The PDK used here is IHP SG13G2 with a modified .lib file: the timing, capacitance and power values were changed, while the .lef, .gds and wire RC files are unchanged. All results below are for the modified .lib, and differ from what the original PDK gives.

--- src/rtl/cache_set.sv ---
// One set of an N-way set-associative cache.
// Tag match, byte-masked write hit, multi-beat refill and age-based LRU.
module cache_set #(
  parameter int TAG_WIDTH    = 20,
  parameter int OFFSET_WIDTH = 5,
  parameter int WAYS         = 4,
  localparam int WAY_W       = $clog2(WAYS),
  localparam int OW          = OFFSET_WIDTH - 2,
  localparam int WORDS       = 2 ** OW
) (
  input  logic                 clk_i,
  input  logic                 rst_ni,
  input  logic [TAG_WIDTH-1:0] tag_i,
  input  logic [OW-1:0]        offset_i,
  input  logic                 read_en_i,
  input  logic                 write_en_i,
  input  logic [3:0]           byte_en_i,
  input  logic [31:0]          write_data_i,
  input  logic                 fill_en_i,
  input  logic                 fill_last_i,
  input  logic [31:0]          fill_data_i,
  output logic                 hit_o,
  output logic [WAY_W-1:0]     hit_way_o,
  output logic [31:0]          read_data_o,
  output logic [WAY_W-1:0]     victim_way_o,
  output logic                 victim_valid_o,
  output logic                 victim_dirty_o,
  output logic [TAG_WIDTH-1:0] victim_tag_o,
  output logic [31:0]          victim_data_o,
  output logic                 fill_busy_o
);

  localparam logic [0:0] IDLE = 1'b0;
  localparam logic [0:0] FILL = 1'b1;
  localparam logic [WAY_W-1:0] AGE_MAX = WAY_W'(WAYS - 1);

  logic [0:0]           state_q;
  logic [WAY_W-1:0]     fill_way_q;
  logic [WAYS-1:0]      valid_q;
  logic [WAYS-1:0]      dirty_q;
  logic [TAG_WIDTH-1:0] tag_q [WAYS];
  logic [WAY_W-1:0]     age_q [WAYS];
  logic [WAY_W-1:0]     age_d [WAYS];
  logic [31:0]          data_q [WAYS][WORDS];

  logic             hit;
  logic [WAY_W-1:0] hit_way;
  logic [WAY_W-1:0] victim_idle;
  logic [WAY_W-1:0] fill_way;
  logic [WAY_W-1:0] touch_way;
  logic             found;
  logic             idle;
  logic             do_fill;
  logic             do_write;
  logic             touch_fill;
  logic             touch_write;
  logic             touch_read;
  logic             touch;
  logic [31:0]      hit_word;
  logic [31:0]      merged;

  always_comb begin
    hit     = 1'b0;
    hit_way = '0;
    for (int i = 0; i < WAYS; i++) begin
      if (!hit && valid_q[i] && tag_q[i] == tag_i) begin
        hit     = 1'b1;
        hit_way = WAY_W'(i);
      end
    end
  end

  // Invalid ways are preferred; otherwise the oldest line goes.
  always_comb begin
    victim_idle = '0;
    found       = 1'b0;
    for (int i = 0; i < WAYS; i++) begin
      if (age_q[i] == AGE_MAX) victim_idle = WAY_W'(i);
    end
    for (int i = 0; i < WAYS; i++) begin
      if (!found && !valid_q[i]) begin
        victim_idle = WAY_W'(i);
        found       = 1'b1;
      end
    end
  end

  assign idle     = (state_q == IDLE);
  assign fill_way = idle ? victim_idle : fill_way_q;

  assign do_fill     = fill_en_i & (~idle | ~hit);
  assign do_write    = write_en_i & idle & hit & ~fill_en_i;
  assign touch_fill  = do_fill & fill_last_i;
  assign touch_write = do_write;
  assign touch_read  = read_en_i & hit & ~touch_fill & ~do_write
                     & ~(idle & fill_en_i);

  assign hit_word = data_q[hit_way][offset_i];

  always_comb begin
    merged = hit_word;
    for (int b = 0; b < 4; b++) begin
      if (byte_en_i[b]) merged[8*b +: 8] = write_data_i[8*b +: 8];
    end
  end

  always_comb begin
    touch     = 1'b1;
    touch_way = hit_way;
    unique case (1'b1)
      touch_fill:              touch_way = fill_way;
      touch_write, touch_read: touch_way = hit_way;
      default:                 touch     = 1'b0;
    endcase
  end

  always_comb begin
    age_d = age_q;
    if (touch) begin
      for (int i = 0; i < WAYS; i++) begin
        if (WAY_W'(i) == touch_way)
          age_d[i] = '0;
        else if (age_q[i] < age_q[touch_way])
          age_d[i] = age_q[i] + WAY_W'(1);
      end
    end
  end

  always_ff @(posedge clk_i or negedge rst_ni) begin
    if (!rst_ni) begin
      state_q    <= IDLE;
      fill_way_q <= '0;
      valid_q    <= '0;
      dirty_q    <= '0;
      for (int i = 0; i < WAYS; i++) begin
        tag_q[i] <= '0;
        age_q[i] <= WAY_W'(i);
      end
    end else begin
      age_q <= age_d;
      if (do_fill) begin
        if (idle) begin
          tag_q[fill_way]   <= tag_i;
          dirty_q[fill_way] <= 1'b0;
          fill_way_q        <= fill_way;
        end
        valid_q[fill_way] <= fill_last_i;
        state_q           <= fill_last_i ? IDLE : FILL;
      end else if (do_write) begin
        dirty_q[hit_way] <= 1'b1;
      end
    end
  end

  always_ff @(posedge clk_i) begin
    if (do_fill)
      data_q[fill_way][offset_i] <= fill_data_i;
    else if (do_write)
      data_q[hit_way][offset_i] <= merged;
  end

  assign hit_o          = hit;
  assign hit_way_o      = hit_way;
  assign read_data_o    = hit ? hit_word : '0;
  assign victim_way_o   = fill_way;
  assign victim_valid_o = valid_q[fill_way];
  assign victim_dirty_o = dirty_q[fill_way];
  assign victim_tag_o   = tag_q[fill_way];
  assign victim_data_o  = data_q[fill_way][offset_i];
  assign fill_busy_o    = ~idle;

endmodule

--- config.mk ---
export PLATFORM = ihp-sg13g2
export DESIGN_NAME = cache_set
export DESIGN_NICKNAME = d
export VERILOG_FILES = /design/src/rtl/cache_set.sv
export SDC_FILE = /design/constraint.sdc
export NUM_CORES = 2
export LEC_CHECK = 0
export ABC_AREA = 1
export BUFFER_PORTS_ARGS = -buffer_cell sg13g2_buf_2
export CORE_ASPECT_RATIO = 0.5
export CORE_MARGIN = 24
export CORE_UTILIZATION = 35
export DETAILED_ROUTE_END_ITERATION = 10
export GPL_TIMING_DRIVEN = 0
export HOLD_SLACK_MARGIN = 0.08
export LIB_FILES = /design/modified/sg13g2_stdcell_typ_1p20V_25C.lib
export PLACE_DENSITY_LB_ADDON = 0.08
export SYNTH_ARGS = -nofsm -noshare
export SYNTH_HDL_FRONTEND = slang
export SYNTH_SLANG_ARGS = --single-unit
--- constraint.sdc ---
create_clock -name clk_i -period 2.4 [get_ports clk_i]
set_input_delay 0.48 -clock clk_i [delete_from_list [all_inputs] [get_ports clk_i]]
set_output_delay 0.48 -clock clk_i [all_outputs]
set_load 0.005 [all_outputs]
--- ihp-sg13g2_excerpts/config.mk ---
# From ihp-sg13g2/config.mk (excerpt)
# A value set with ?= is a default, which the design's own settings replace.
export DONT_USE_CELLS += \
sg13g2_lgcp_1 \
sg13g2_sighold \
sg13g2_slgcp_1 \
sg13g2_dfrbp_2
export IO_PLACER_V ?= Metal2
export IO_PLACER_H ?= Metal3
export MIN_ROUTING_LAYER    ?= Metal2
export MAX_ROUTING_LAYER    ?= Metal5
--- ihp-sg13g2_excerpts/tech.lef ---
# From ihp-sg13g2/lef/sg13g2_tech.lef (excerpt)
LAYER Metal2
  TYPE ROUTING ;
  DIRECTION VERTICAL ;
  PITCH 0.48 ;
  WIDTH 0.20 ;
END Metal2
LAYER Metal3
  TYPE ROUTING ;
  DIRECTION HORIZONTAL ;
  PITCH 0.42 ;
  WIDTH 0.20 ;
END Metal3
LAYER Metal4
  TYPE ROUTING ;
  DIRECTION VERTICAL ;
  PITCH 0.48 ;
  WIDTH 0.20 ;
END Metal4
LAYER Metal5
  TYPE ROUTING ;
  DIRECTION HORIZONTAL ;
  PITCH 0.42 ;
  WIDTH 0.20 ;
END Metal5
# From ihp-sg13g2/lef/sg13g2_stdcell.lef (excerpt)
SITE CoreSite
  CLASS CORE ;
  SIZE 0.48 BY 3.78 ;
END CoreSite
--- ihp-sg13g2_excerpts/setRC.tcl ---
# From ihp-sg13g2/setRC.tcl (excerpt)
# kohm/um and pF/um, for estimates until the routed wires are extracted.
set_layer_rc -layer Metal2 -resistance 2.53519E-03 -capacitance 1.69121E-04
set_layer_rc -layer Metal3 -resistance 1.54329E-03 -capacitance 1.82832E-04
set_layer_rc -layer Metal4 -resistance 6.31424E-04 -capacitance 1.66454E-04
set_layer_rc -layer Metal5 -resistance 6.84051E-04 -capacitance 8.57431E-05
set_wire_rc -signal -resistance 2.07259E-03 -capacitance 1.73072E-04
set_wire_rc -clock -resistance 2.48603E-03 -capacitance 1.44812E-04
--- ihp-sg13g2_excerpts/modified/cells.lib ---
/* Modified .lib (not the original IHP SG13G2 values) */
/* Excerpt of the modified library that the flow read. Cells: for some kinds of gate, the type with
   the most instances after synthesis. It also covers part of the worst setup path after synthesis.
   Delay tables are given for some arcs of that path, cut to the rows and columns near its slews and
   loads. Further tables are examples, with their first few index points only. Everything else is
   left out. */
/* /design/modified/sg13g2_stdcell_typ_1p20V_25C.lib (modified) */
library (sg13g2_stdcell_typ_1p20V_25C) {
  delay_model : table_lookup;
  capacitive_load_unit (1,pf);
  leakage_power_unit : "1pW";
  time_unit : "1ns";
  voltage_unit : "1V";
  nom_voltage : 1.2;
  power_lut_template (POWER_7x7ds1) {
    variable_1 : input_transition_time;
    variable_2 : total_output_net_capacitance;
  }
  lu_table_template (TIMING_DELAY_7x7ds1) {
    variable_1 : input_net_transition;
    variable_2 : total_output_net_capacitance;
  }
  power_lut_template (passive_POWER_7x1ds1) {
    variable_1 : input_transition_time;
  }
  cell (sg13g2_a21oi_1) {
    area : 9.072;
    cell_leakage_power : 212.927;
    pin (Y) {
      direction : "output";
      function : "!((A1*A2)+B1)";
      timing () {
        related_pin : "A1";
        timing_sense : negative_unate;
        timing_type : combinational;
        cell_rise (TIMING_DELAY_7x7ds1) {
          index_1 ("0.0186, 0.0966, 0.174");
          index_2 ("0.001, 0.0234");
          values ( \
            "0.0525394, 0.200147", \
            "0.0813655, 0.236501", \
            "0.097145, 0.267066" \
          );
        }
      }
    }
    pin (A1) {
      direction : "input";
      capacitance : 0.00195905;
    }
    pin (A2) {
      direction : "input";
      capacitance : 0.00198217;
    }
    pin (B1) {
      direction : "input";
      capacitance : 0.00187089;
    }
  }
  cell (sg13g2_and2_1) {
    area : 9.072;
    cell_leakage_power : 159.628;
    pin (X) {
      direction : "output";
      function : "(A*B)";
      timing () {
        related_pin : "A";
        timing_sense : positive_unate;
        timing_type : combinational;
        cell_rise (TIMING_DELAY_7x7ds1) {
          index_1 ("0.0186, 0.0966, 0.174");
          index_2 ("0.001, 0.0234");
          values ( \
            "0.0934795, 0.190466", \
            "0.138867, 0.237225", \
            "0.168652, 0.268175" \
          );
        }
      }
    }
    pin (A) {
      direction : "input";
      capacitance : 0.00211032;
    }
    pin (B) {
      direction : "input";
      capacitance : 0.00210498;
    }
  }
  cell (sg13g2_buf_1) {
    area : 7.2576;
    cell_leakage_power : 186.436;
    pin (X) {
      direction : "output";
      function : "A";
    }
    pin (A) {
      direction : "input";
      capacitance : 0.00162964;
    }
  }
  cell (sg13g2_buf_16) {
    area : 45.36;
    pin (X) {
      direction : "output";
      function : "A";
      timing () {
        related_pin : "A";
        timing_sense : positive_unate;
        timing_type : combinational;
        cell_rise (TIMING_DELAY_7x7ds1) {
          index_1 ("0.0186, 0.0966");
          index_2 ("0.001, 0.3744");
          values ( \
            "0.0582084, 0.13514", \
            "0.0973544, 0.175527" \
          );
        }
      }
    }
    pin (A) {
      direction : "input";
      capacitance : 0.0122759;
    }
  }
  cell (sg13g2_buf_8) {
    area : 23.5872;
    pin (X) {
      direction : "output";
      function : "A";
      timing () {
        related_pin : "A";
        timing_sense : positive_unate;
        timing_type : combinational;
        cell_fall (TIMING_DELAY_7x7ds1) {
          index_1 ("0.0186, 0.0966");
          index_2 ("0.001, 0.1872");
          values ( \
            "0.0655624, 0.133727", \
            "0.104206, 0.173629" \
          );
        }
      }
    }
    pin (A) {
      direction : "input";
      capacitance : 0.00616736;
    }
  }
  cell (sg13g2_dfrbpq_1) {
    area : 48.9888;
    cell_leakage_power : 668.776;
    pin (Q) {
      direction : "output";
      function : "IQ";
      timing () {
        related_pin : "CLK";
        timing_sense : non_unate;
        timing_type : rising_edge;
        cell_rise (TIMING_DELAY_7x7ds1) {
          index_1 ("0.0186, 0.0966");
          index_2 ("0.001, 0.0234, 0.039");
          values ( \
            "0.184448, 0.261436, 0.312549", \
            "0.228782, 0.306448, 0.357698" \
          );
        }
      }
    }
    pin (CLK) {
      direction : "input";
      capacitance : 0.00232653;
      internal_power () {
        rise_power (passive_POWER_7x1ds1) {
          index_1 ("0.0186, 0.0966");
          values ( \
            "0.0160179, 0.0154577" \
          );
        }
      }
    }
    pin (D) {
      direction : "input";
      capacitance : 0.00119248;
    }
    pin (RESET_B) {
      direction : "input";
      capacitance : 0.00427279;
    }
    ff (IQ,IQN) {
      clear : "RESET_B'";
      clocked_on : "CLK";
      next_state : "D";
    }
  }
  cell (sg13g2_inv_1) {
    area : 5.4432;
    cell_leakage_power : 107.105;
    pin (Y) {
      direction : "output";
      function : "!(A)";
      timing () {
        related_pin : "A";
        timing_sense : negative_unate;
        timing_type : combinational;
        cell_rise (TIMING_DELAY_7x7ds1) {
          index_1 ("0.0186, 0.0966");
          index_2 ("0.001, 0.0234, 0.039");
          values ( \
            "0.031464, 0.129892, 0.19605", \
            "0.0609451, 0.19489, 0.263683" \
          );
        }
      }
    }
    pin (A) {
      direction : "input";
      capacitance : 0.00278143;
    }
  }
  cell (sg13g2_nand2_1) {
    area : 7.2576;
    cell_leakage_power : 118.619;
    pin (Y) {
      direction : "output";
      function : "!(A*B)";
      internal_power () {
        related_pin : "B";
        rise_power (POWER_7x7ds1) {
          index_1 ("0.0186, 0.0966");
          index_2 ("0.001, 0.0234, 0.039");
          values ( \
            "0.00260868, 0.00280599, 0.00277299", \
            "0.00240467, 0.00262394, 0.00263089" \
          );
        }
      }
    }
    pin (A) {
      direction : "input";
      capacitance : 0.00227988;
    }
    pin (B) {
      direction : "input";
      capacitance : 0.00235271;
    }
  }
  cell (sg13g2_nand2_2) {
    area : 10.8864;
    pin (Y) {
      direction : "output";
      function : "!(A*B)";
      timing () {
        related_pin : "A";
        timing_sense : negative_unate;
        timing_type : combinational;
        cell_fall (TIMING_DELAY_7x7ds1) {
          index_1 ("0.0186, 0.0966, 0.174");
          index_2 ("0.001, 0.0468, 0.078");
          values ( \
            "0.0280366, 0.129772, 0.196935", \
            "0.0491508, 0.171584, 0.239563", \
            "0.061064, 0.207901, 0.280051" \
          );
        }
      }
    }
    pin (A) {
      direction : "input";
      capacitance : 0.00441738;
    }
    pin (B) {
      direction : "input";
      capacitance : 0.00451337;
    }
  }
  cell (sg13g2_nand3_1) {
    area : 9.072;
    pin (Y) {
      direction : "output";
      function : "!(A*B*C)";
      timing () {
        related_pin : "A";
        timing_sense : negative_unate;
        timing_type : combinational;
        cell_fall (TIMING_DELAY_7x7ds1) {
          index_1 ("0.0186, 0.0966");
          index_2 ("0.001, 0.0234, 0.039");
          values ( \
            "0.0443689, 0.182045, 0.276039", \
            "0.0701148, 0.219252, 0.313781" \
          );
        }
      }
    }
    pin (A) {
      direction : "input";
      capacitance : 0.00227502;
    }
    pin (B) {
      direction : "input";
      capacitance : 0.0023775;
    }
    pin (C) {
      direction : "input";
      capacitance : 0.00235354;
    }
  }
  cell (sg13g2_nor2_1) {
    area : 7.2576;
    pin (Y) {
      direction : "output";
      function : "!(A+B)";
      timing () {
        related_pin : "B";
        timing_sense : negative_unate;
        timing_type : combinational;
        cell_rise (TIMING_DELAY_7x7ds1) {
          index_1 ("0.0186, 0.0966");
          index_2 ("0.001, 0.0234");
          values ( \
            "0.0574188, 0.271972", \
            "0.0944756, 0.329165" \
          );
        }
      }
    }
    pin (A) {
      direction : "input";
      capacitance : 0.00297987;
    }
    pin (B) {
      direction : "input";
      capacitance : 0.00286068;
    }
  }
  cell (sg13g2_nor2_2) {
    area : 10.8864;
    cell_leakage_power : 179.13;
    pin (Y) {
      direction : "output";
      function : "!(A+B)";
    }
    pin (A) {
      direction : "input";
      capacitance : 0.00568725;
    }
    pin (B) {
      direction : "input";
      capacitance : 0.00549223;
    }
  }
  cell (sg13g2_o21ai_1) {
    area : 9.072;
    cell_leakage_power : 212.755;
    pin (Y) {
      direction : "output";
      function : "!((A1+A2)*B1)";
      timing () {
        related_pin : "A1";
        timing_sense : negative_unate;
        timing_type : combinational;
        cell_rise (TIMING_DELAY_7x7ds1) {
          index_1 ("0.0186, 0.0966");
          index_2 ("0.001, 0.0234");
          values ( \
            "0.0715204, 0.239281", \
            "0.102023, 0.273954" \
          );
        }
      }
      internal_power () {
        related_pin : "B1";
        rise_power (POWER_7x7ds1) {
          index_1 ("0.0186, 0.0966, 0.174");
          index_2 ("0.001, 0.0234");
          values ( \
            "0.00188149, 0.00245205", \
            "0.0017111, 0.00218983", \
            "0.00187584, 0.00202912" \
          );
        }
      }
    }
    pin (A1) {
      direction : "input";
      capacitance : 0.00252866;
    }
    pin (A2) {
      direction : "input";
      capacitance : 0.00250545;
    }
    pin (B1) {
      direction : "input";
      capacitance : 0.00240722;
    }
  }
  cell (sg13g2_or2_1) {
    area : 9.072;
    cell_leakage_power : 204.513;
    pin (X) {
      direction : "output";
      function : "(A+B)";
      timing () {
        related_pin : "A";
        timing_sense : positive_unate;
        timing_type : combinational;
        cell_rise (TIMING_DELAY_7x7ds1) {
          index_1 ("0.0186, 0.0966, 0.174");
          index_2 ("0.001, 0.0234");
          values ( \
            "0.0879321, 0.190852", \
            "0.145907, 0.249644", \
            "0.183295, 0.288388" \
          );
        }
      }
    }
    pin (A) {
      direction : "input";
      capacitance : 0.00246875;
    }
    pin (B) {
      direction : "input";
      capacitance : 0.00229712;
    }
  }
  cell (sg13g2_tiehi) {
    area : 7.2576;
    cell_leakage_power : 114.39;
    pin (L_HI) {
      direction : "output";
      function : "1";
    }
  }
  cell (sg13g2_xnor2_1) {
    area : 14.5152;
    cell_leakage_power : 409.011;
    pin (Y) {
      direction : "output";
      function : "!(A^B)";
      timing () {
        related_pin : "A";
        timing_sense : non_unate;
        timing_type : combinational;
        cell_rise (TIMING_DELAY_7x7ds1) {
          index_1 ("0.0186, 0.0966, 0.174");
          index_2 ("0.001, 0.0234");
          values ( \
            "0.0565719, 0.193872", \
            "0.0852153, 0.227326", \
            "0.103009, 0.256222" \
          );
        }
      }
    }
    pin (A) {
      direction : "input";
      capacitance : 0.0037666;
    }
    pin (B) {
      direction : "input";
      capacitance : 0.00340917;
    }
  }
}
# results with the modified .lib
# After elaboration in Yosys (flattened, before gate mapping)

Memory sizes are Yosys's and may differ from the RTL's.
Index checks and enable logic that the tools add are counted.

Output and inout bits: 92
Register bits: 99
Logic and storage cells: 171
Memories: 1
RAM bits: 1,024
Bits of input ports: 97

Equal/unequal tests: 11
$add $sub $neg: 4
Muxes and demuxes: 71
Bitwise logic cells: 23
Order comparisons: 13
Reductions and logical operators: 36

Memory list:

| memory | depth | width | read ports | clocked after memory_dff | write ports | line | text |
|---|---|---|---|---|---|---|---|
| data_q | 4     | 256   | 2          | 0                        | 1           | 44   | `logic [31:0] data_q [WAYS][WORDS];` |

Operators with widths:

| kind                  | count |
|---|---|
| $mux W256             | 4 |
| $reduce_or A256 Y1    | 1 |
| $bmux W32 S3          | 2 |
| $mux W32              | 6 |
| $demux W32 S3         | 1 |
| $bwmux W80            | 1 |
| $eq A20 B20 Y1        | 4 |
| $mux W20              | 3 |
| $mux W2               | 21 |
| $bmux W20 S2          | 1 |
| $demux W20 S2         | 1 |
| $mux W8               | 4 |
| $mux W1               | 18 |
| $logic_and A1 B1 Y1   | 14 |
| $mux W4               | 3 |
| $reduce_and A2 Y1     | 6 |
| $and A1 B1 Y1         | 10 |
| $reduce_bool A2 Y1    | 5 |
| $add A2 B1 Y2 const B | 4 |
| $logic_not A1 Y1      | 8 |
| $lt A2 B2 Y1          | 4 |
| $eq A2 B2 Y1 const B  | 3 |
| $ge A3 B3 Y1 const B  | 2 |
| $lt A2 B3 Y1 const B  | 2 |
| other kinds (20)      | 30 |

# Depth between registers and ports, before layout

Word-level depth: 27
Gate-level depth with buffers: 31
Depth with buffers taken out: 23

# Least setup slack after synthesis

Ideal clock, no wire load.

Path type: in2reg
Start: in tag_i[10]
End: mem data_q[1][57] in the netlist's numbering
Data required time: 2.262 ns
Arrival time: 2.428 ns
Setup time: 0.138 ns
Path buffers: 9
Cell stages on the path: 26
Path slack: -0.165 ns
Cell sequence: buf_8 -> inv_16 -> nand2_1 -> nand2_1 -> nor2_2 -> nand2_1 -> nor2_1 -> nand3_1 -> inv_1 -> nand3_1 -> buf_8 -> nand2_2 -> buf_16 -> inv_8 -> buf_16 -> buf_16 -> o21ai_1 -> buf_8 -> nor2b_2 -> buf_8 -> nand2_2 -> buf_8 -> inv_16 -> buf_16 -> nand3_1 -> nand2_2

Longest elaborated chain between the ends: 22
Elaborated cells on any way between the ends: 40

Ends and longest elaborated chain:

| what                                                         | line    | text |
|---|---|---|
| start, declared                                              | 13      | `input logic [TAG_WIDTH-1:0] tag_i,` |
| $eq A20 B20 Y1                                               | 66      | `if (!hit && valid_q[i] && tag_q[i] == tag_i) begin` |
| $logic_and A1 B1 Y1                                          | 66      |  |
| $mux W1                                                      | 66      |  |
| $logic_not A1 Y1                                             | 66      |  |
| $logic_and A1 B1 Y1 (2 in series)                            | 66      |  |
| $mux W1                                                      | 66      |  |
| $logic_not A1 Y1                                             | 66      |  |
| $logic_and A1 B1 Y1 (2 in series)                            | 66      |  |
| (+4 left out)                                                | --      |  |
| $mux W1                                                      | 66      |  |
| $and A1 B1 Y1 / $not A1 Y1 (equally long branches)           | 92, 91  |  |
| $and A1 B1 Y1 / $or A1 B1 Y1 (equally long branches)         | 92, 91  |  |
| $mux W1 / $and A1 B1 Y1 (equally long branches)              | 158, 91 |  |
| $mux W1                                                      | 156     | `if (do_fill)` |
| $mux W256 (implied by the code)                              | 159     | `data_q[hit_way][offset_i] <= merged;` |
| $reduce_or A256 Y1 (no source line)                          | --      |  |
| $mux W256 (no source line) / $mux W2 (equally long branches) | --      |  |
| end, declared                                                | 44      |  |

Several ways; a longest one is shown, not always the timed one. The select of a mux whose other input is x is not followed.

# Worst setup path after layout

Start: in offset_i[1]
End: out victim_data_o[9]

Longest elaborated chain between the ends: 4

Ends and longest elaborated chain:

| what                                         | line | text |
|---|---|---|
| start, declared                              | 14   | `input logic [OW-1:0] offset_i,` |
| $not A3 Y4 (implied by the code)             | 169  | `assign victim_data_o = data_q[fill_way][offset_i];` |
| $bmux W32 S3                                 | 169  |  |
| $mux W32 (implied by the code) (2 in series) | 169  |  |
| end, declared                                | 29   | `output logic [31:0] victim_data_o,` |

Every way passes these cells. The select of a mux whose other input is x is not followed.

# Use of the excerpt's cells after synthesis

Instances and area:

| cell type        | count  | area of all instances (um^2) |
|---|---|---|
| nand2_1          | 3,120  | 22,643.7 |
| o21ai_1          | 1,463  | 13,272.3 |
| nand3_1          | 1,302  | 11,811.7 |
| dfrbpq_1         | 1,123  | 55,014.4 |
| buf_1            | 874    | 6,343.1 |
| inv_1            | 839    | 4,566.8 |
| nand2_2          | 643    | 7,000.0 |
| buf_8            | 275    | 6,486.5 |
| a21oi_1          | 194    | 1,760.0 |
| buf_16           | 112    | 5,080.3 |
| nor2_2           | 88     | 958.0 |
| nor2_1           | 43     | 312.1 |
| or2_1            | 29     | 263.1 |
| xnor2_1          | 26     | 377.4 |
| and2_1           | 2      | 18.1 |
| tiehi            | 1      | 7.3 |
| other types (19) | 1,050  | 11,973.1 |
| all cells        | 11,184 | 147,888.0 |

# Cell delays on the worst setup path before layout

Ideal clock, no wire load.

Path type: in2reg
Arrival at the input port: 0.4800 ns

Arc by arc:

| cell type     | pins     | transitions  | slew at the input (ns) | load capacitance (pF) | arc delay (ns) |
|---|---|---|---|---|---|
| buf_8         | A to X   | rise to rise | 0.0000                 | 0.0539                | 0.0702 |
| inv_16        | A to Y   | rise to fall | 0.0408                 | 0.0233                | 0.0418 |
| nand2_1       | A to Y   | fall to rise | 0.0244                 | 0.0049                | 0.0360 |
| nand2_1       | B to Y   | rise to fall | 0.0372                 | 0.0057                | 0.0618 |
| nor2_2        | A to Y   | fall to rise | 0.0477                 | 0.0023                | 0.0845 |
| nand2_1       | A to Y   | rise to fall | 0.0624                 | 0.0028                | 0.0518 |
| nor2_1        | B to Y   | fall to rise | 0.0373                 | 0.0023                | 0.0790 |
| nand3_1       | A to Y   | rise to fall | 0.0674                 | 0.0071                | 0.0998 |
| inv_1         | A to Y   | fall to rise | 0.0899                 | 0.0024                | 0.0669 |
| nand3_1       | C to Y   | rise to fall | 0.0508                 | 0.0061                | 0.0999 |
| buf_8         | A to X   | fall to fall | 0.0779                 | 0.0069                | 0.0971 |
| nand2_2       | A to Y   | fall to rise | 0.0212                 | 0.0125                | 0.0383 |
| (+2 left out) | --       | --           | --                     | --                    | -- |
| buf_16        | A to X   | fall to fall | 0.0206                 | 0.0424                | 0.0743 |
| buf_16        | A to X   | fall to fall | 0.0249                 | 0.0455                | 0.0770 |
| o21ai_1       | A1 to Y  | fall to rise | 0.0256                 | 0.0063                | 0.1138 |
| buf_8         | A to X   | rise to rise | 0.1052                 | 0.0158                | 0.1064 |
| nor2b_2       | B_N to Y | rise to rise | 0.0266                 | 0.0063                | 0.1588 |
| buf_8         | A to X   | rise to rise | 0.0729                 | 0.0359                | 0.0998 |
| nand2_2       | A to Y   | rise to fall | 0.0349                 | 0.0061                | 0.0442 |
| buf_8         | A to X   | fall to fall | 0.0468                 | 0.0536                | 0.0989 |
| inv_16        | A to Y   | fall to rise | 0.0377                 | 0.0423                | 0.0474 |
| buf_16        | A to X   | rise to rise | 0.0355                 | 0.0245                | 0.0715 |
| nand3_1       | C to Y   | rise to fall | 0.0218                 | 0.0043                | 0.0792 |
| nand2_2       | A to Y   | fall to rise | 0.0657                 | 0.0012                | 0.0323 |

Arrival time: 2.4277 ns
Data required time: 2.2625 ns
Path slack: -0.1652 ns

# results with the modified .lib
==> flow_summary.ini <==
[drt]
drt_iter0_markers = 14900
vias = 96000
drtAntennaViolNets = 0
drc = 0
route.metal4.wl_um = 135000
viasPerCell = 6.99
wl_per_cell_um = 63.7
top_layer = Metal5
wl_metal3_um = 386000
drt-pass1-iter-count = 6
postRouteWirelength_um = 875000
drt-metal2-wl_um = 288000

[synth]
yosysMostFrequentCell = nand2_1
avgSynthCellArea_um2 = 13.2
synthCells = 11200
synth-compound-area-share = 0.102
synth_seq_area_share = 0.372
netlist.area_leader.share = 0.372
muxShareOfSynthArea = 0
synthFlopType = dfrbpq_1
synthSimpleGateAreaFrac = 0.318
yosysUniqueCellTypes = 35
synth-seq-cells = 1123
synthesis.area_um2 = 148000
synth_comb_area_leader = simple AND/OR/NAND/NOR gates
synth_xor_xnor_area_share = 0.00275
ys_warn_count = 1
synth.top_cells.by_area = dfrbpq_1 (37%), nand2_1 (15%), o21ai_1 (9.0%), nand3_1 (8.0%), nand2_2 (4.7%)
synth_commonest_cells = nand2_1 (3120), o21ai_1 (1463), nand3_1 (1302), dfrbpq_1 (1123), buf_1 (874)
yosysTopAreaCell = dfrbpq_1

[pwr]
peakVddDrop_uv = 24300
power_density_nw_per_um2 = 536
finalPower_uw = 102000
leakage_uw = 29.6

[sta]
drv_fanout = 12
maxSlewViolCount = 0
hold_viol = 0
max_freq_mhz = 257
layout_setup_ws_ns = -1.49
rsz0062_at_grt = true
worst_pin_slew_ns = 1.24
fin_worst_skew_ns = 0.0284
fin_crit_sh = 1.62
slew_headroom = 0.506
setup_viol = 1200
period_minus_slack_ns = 3.89

[setup_path]
path_cells = buf_1 -> inv_1 -> nand3_1 -> buf_1 -> inv_1 -> buf_4 -> buf_4 -> buf_4 -> buf_4 -> buf_8 -> buf_4 -> o21ai_1 -> nand4_1 -> or2_1 -> buf_2
worst_r2r_endpoint = data_q[3][146]
reg2reg_from = tag_q[32]
criticalPathCategory = input port to output port
cp_top_family = buffers and inverters
crit_required_ns = 1.92
crit_slowest_cell = nand3_1
cp-endpoint = victim_data_o[9]
worst-path-stages = 15
path_max_fanout = 8
critPathLaunch = offset_i[1]
start_kind = input port
arrival_ns = 3.41
cp-end-kind = output port
crit_path_frequent_cell = buf_4
reg2reg_slack_ns = -1.37
slowest_delay_ns = 0.37
reg2reg_depth = 28
crit_buf_inv = 11

[clock_network]
h-tree-depth = 5
cts_buffers = 182
clock_sinks = 1123
clockBufferDepth = 4
insertion_delay_ns = 0.43
clk_pin_slew_ns = 0.03
cts_tree = done
cts_root_buffer = buf_16

[floorplanning]
dieArea_um2 = 491000
core_um2 = 417000
tap_cells = 0
initial_core_util = 0.355
die_h_um = 508
num_io_pins = 189
die_w_um = 967
rows = 120

[global_route]
grt_use_total = 0.219
antenna_found_initial = 15
grt_max_degree = 9
grt_pass1_wl_um = 1060000
grt_pass1_vias = 81700
grt_overflow_total = 0

[finish]
final-seq-area_um2 = 55000
multi_input_area_um2 = 63500
fill_cells = 25700
layout-drive-gt1-share = 0.221
final_cell_count_no_fill = 13700
syn2layout_area_growth_pct = 28.7
fin_nets = 13800

[run_status]
status = finished with violations
violations = fanout limit, setup timing

[placed_design]
dp_cells = 13100
place_ws_ns = -3.02
port_buffers = 159
dp_hpwl_um = 693000
gp_congestion = 0.664

[flow_run]
cap_violations = 0

[worst_hold_path]
hold_path.startpoint = tag_i[15]
hold_class = input port to flip-flop
## worst register-to-register path, delay by kind of cell (launching register included)
family | cells | stage delay [ns]
AOI/OAI and AO/OA | 1 | 0.43
xor gates and xnor gates | 1 | 0.08
buffers and inverters | 16 | 1.85
DFF | 1 | 0.21
and+or+nand+nor | 10 | 1.06
## through the flow
step | setup TNS [ns] | hold WS, ns | util | instance area, um^2
5_1_grt | -1320.71 | 0.120 | 0.456 | 190000
6_report | -1230.16 | 0.268 | 0.456 | 190000
4_1_cts | -1254.00 | 0.0836 | 0.437 | 182000
3_5_place_dp | -2599.63 | 0.315 | 0.393 | 164000
2_1_floorplan | -86.80 | 0.298 | - | 157000
3_3_place_gp | -1889.82 | 0.313 | 0.380 | 158000
## cells by family after synthesis
family / after synthesis
flip-flops: 1123
other: 1
buffers and inverters: 2725
AND/OR/NAND/NOR: 5642
XOR/XNOR: 28
AO/OA/AOI/OAI: 1665
## routing by layer
metal   vias to the layer above  GRT usage
Metal4                     2765     0.0702
Metal5                        -     0.0411
Metal2                    43600      0.395
Metal1                    39600          -
Metal3                    10100      0.374
## worst min-delay path by stage
stage               cells past startpoint       endpoint  slack, ns
global route                            3      tag_q[71]       0.12
global placement                        2  fill_way_q[0]       0.31
detailed placement                      2  fill_way_q[0]       0.31
finish                                  3      tag_q[15]       0.27
floorplan                               2  fill_way_q[1]       0.30
CTS                                     3      tag_q[15]       0.08
## where the power goes
part	switching (uW)	internal [uW]
registers	970	49400
logic	18900	13300
clock network	6170	13200
total	26000	75900
## cell usage in the layout, fill, tap and decap left out, types with 2 or more instances in the layout
cell type / instances
nand2_1: 2993
o21ai_1: 1463
buf_1: 1336
nand3_1: 1302
dfrbpq_1: 1108
tiehi: 1024
inv_1: 824
nand2_2: 770
buf_16: 589
buf_2: 517
buf_8: 471
buf_4: 381
nand2b_1: 259
a21oi_1: 147
nand4_1: 107
nor2_2: 103
a21oi_2: 50
antennanp: 45
inv_16: 30
nor2_1: 28
inv_8: 26
nand2b_2: 26
xnor2_1: 26
inv_2: 23
or2_1: 22
dfrbpq_2: 15
inv_4: 13
nand3b_1: 10
or2_2: 7
nor3_1: 5
nor2b_1: 4
a22oi_1: 3
dlygate4sd3_1: 3
xor2_1: 2
and2_1: 2
nor2b_2: 2
a21o_1: 2
## area by class of cell
class,instances,area share
clock inverters,1,0.0000572
repair buffers,1313,0.107
diodes,45,0.00129
multi-input cells,7335,0.334
flip-flops and latches,1123,0.289
plain buffers,1782,0.149
inverters,915,0.0330
tie cells,1024,0.0391
clock buffers,202,0.0480
## flip-flops by register name, summed over array words and instances (netlist names)
register / flops
state_q: 1
fill_way_q: 2
valid_q: 4
data_q: 1024
age_q: 8
dirty_q: 4
tag_q: 80
## repair_timing
item,4_1_cts,5_1_grt
hold buffers,3,0
setup buffers,226,193
hold endpoints to repair,2,0
pin swaps,215,271
gates cloned,0,0
endpoints found under the setup margin,1207,1205
resized for setup,1247,848
No activity file was read; power rests on OpenSTA's default activity.
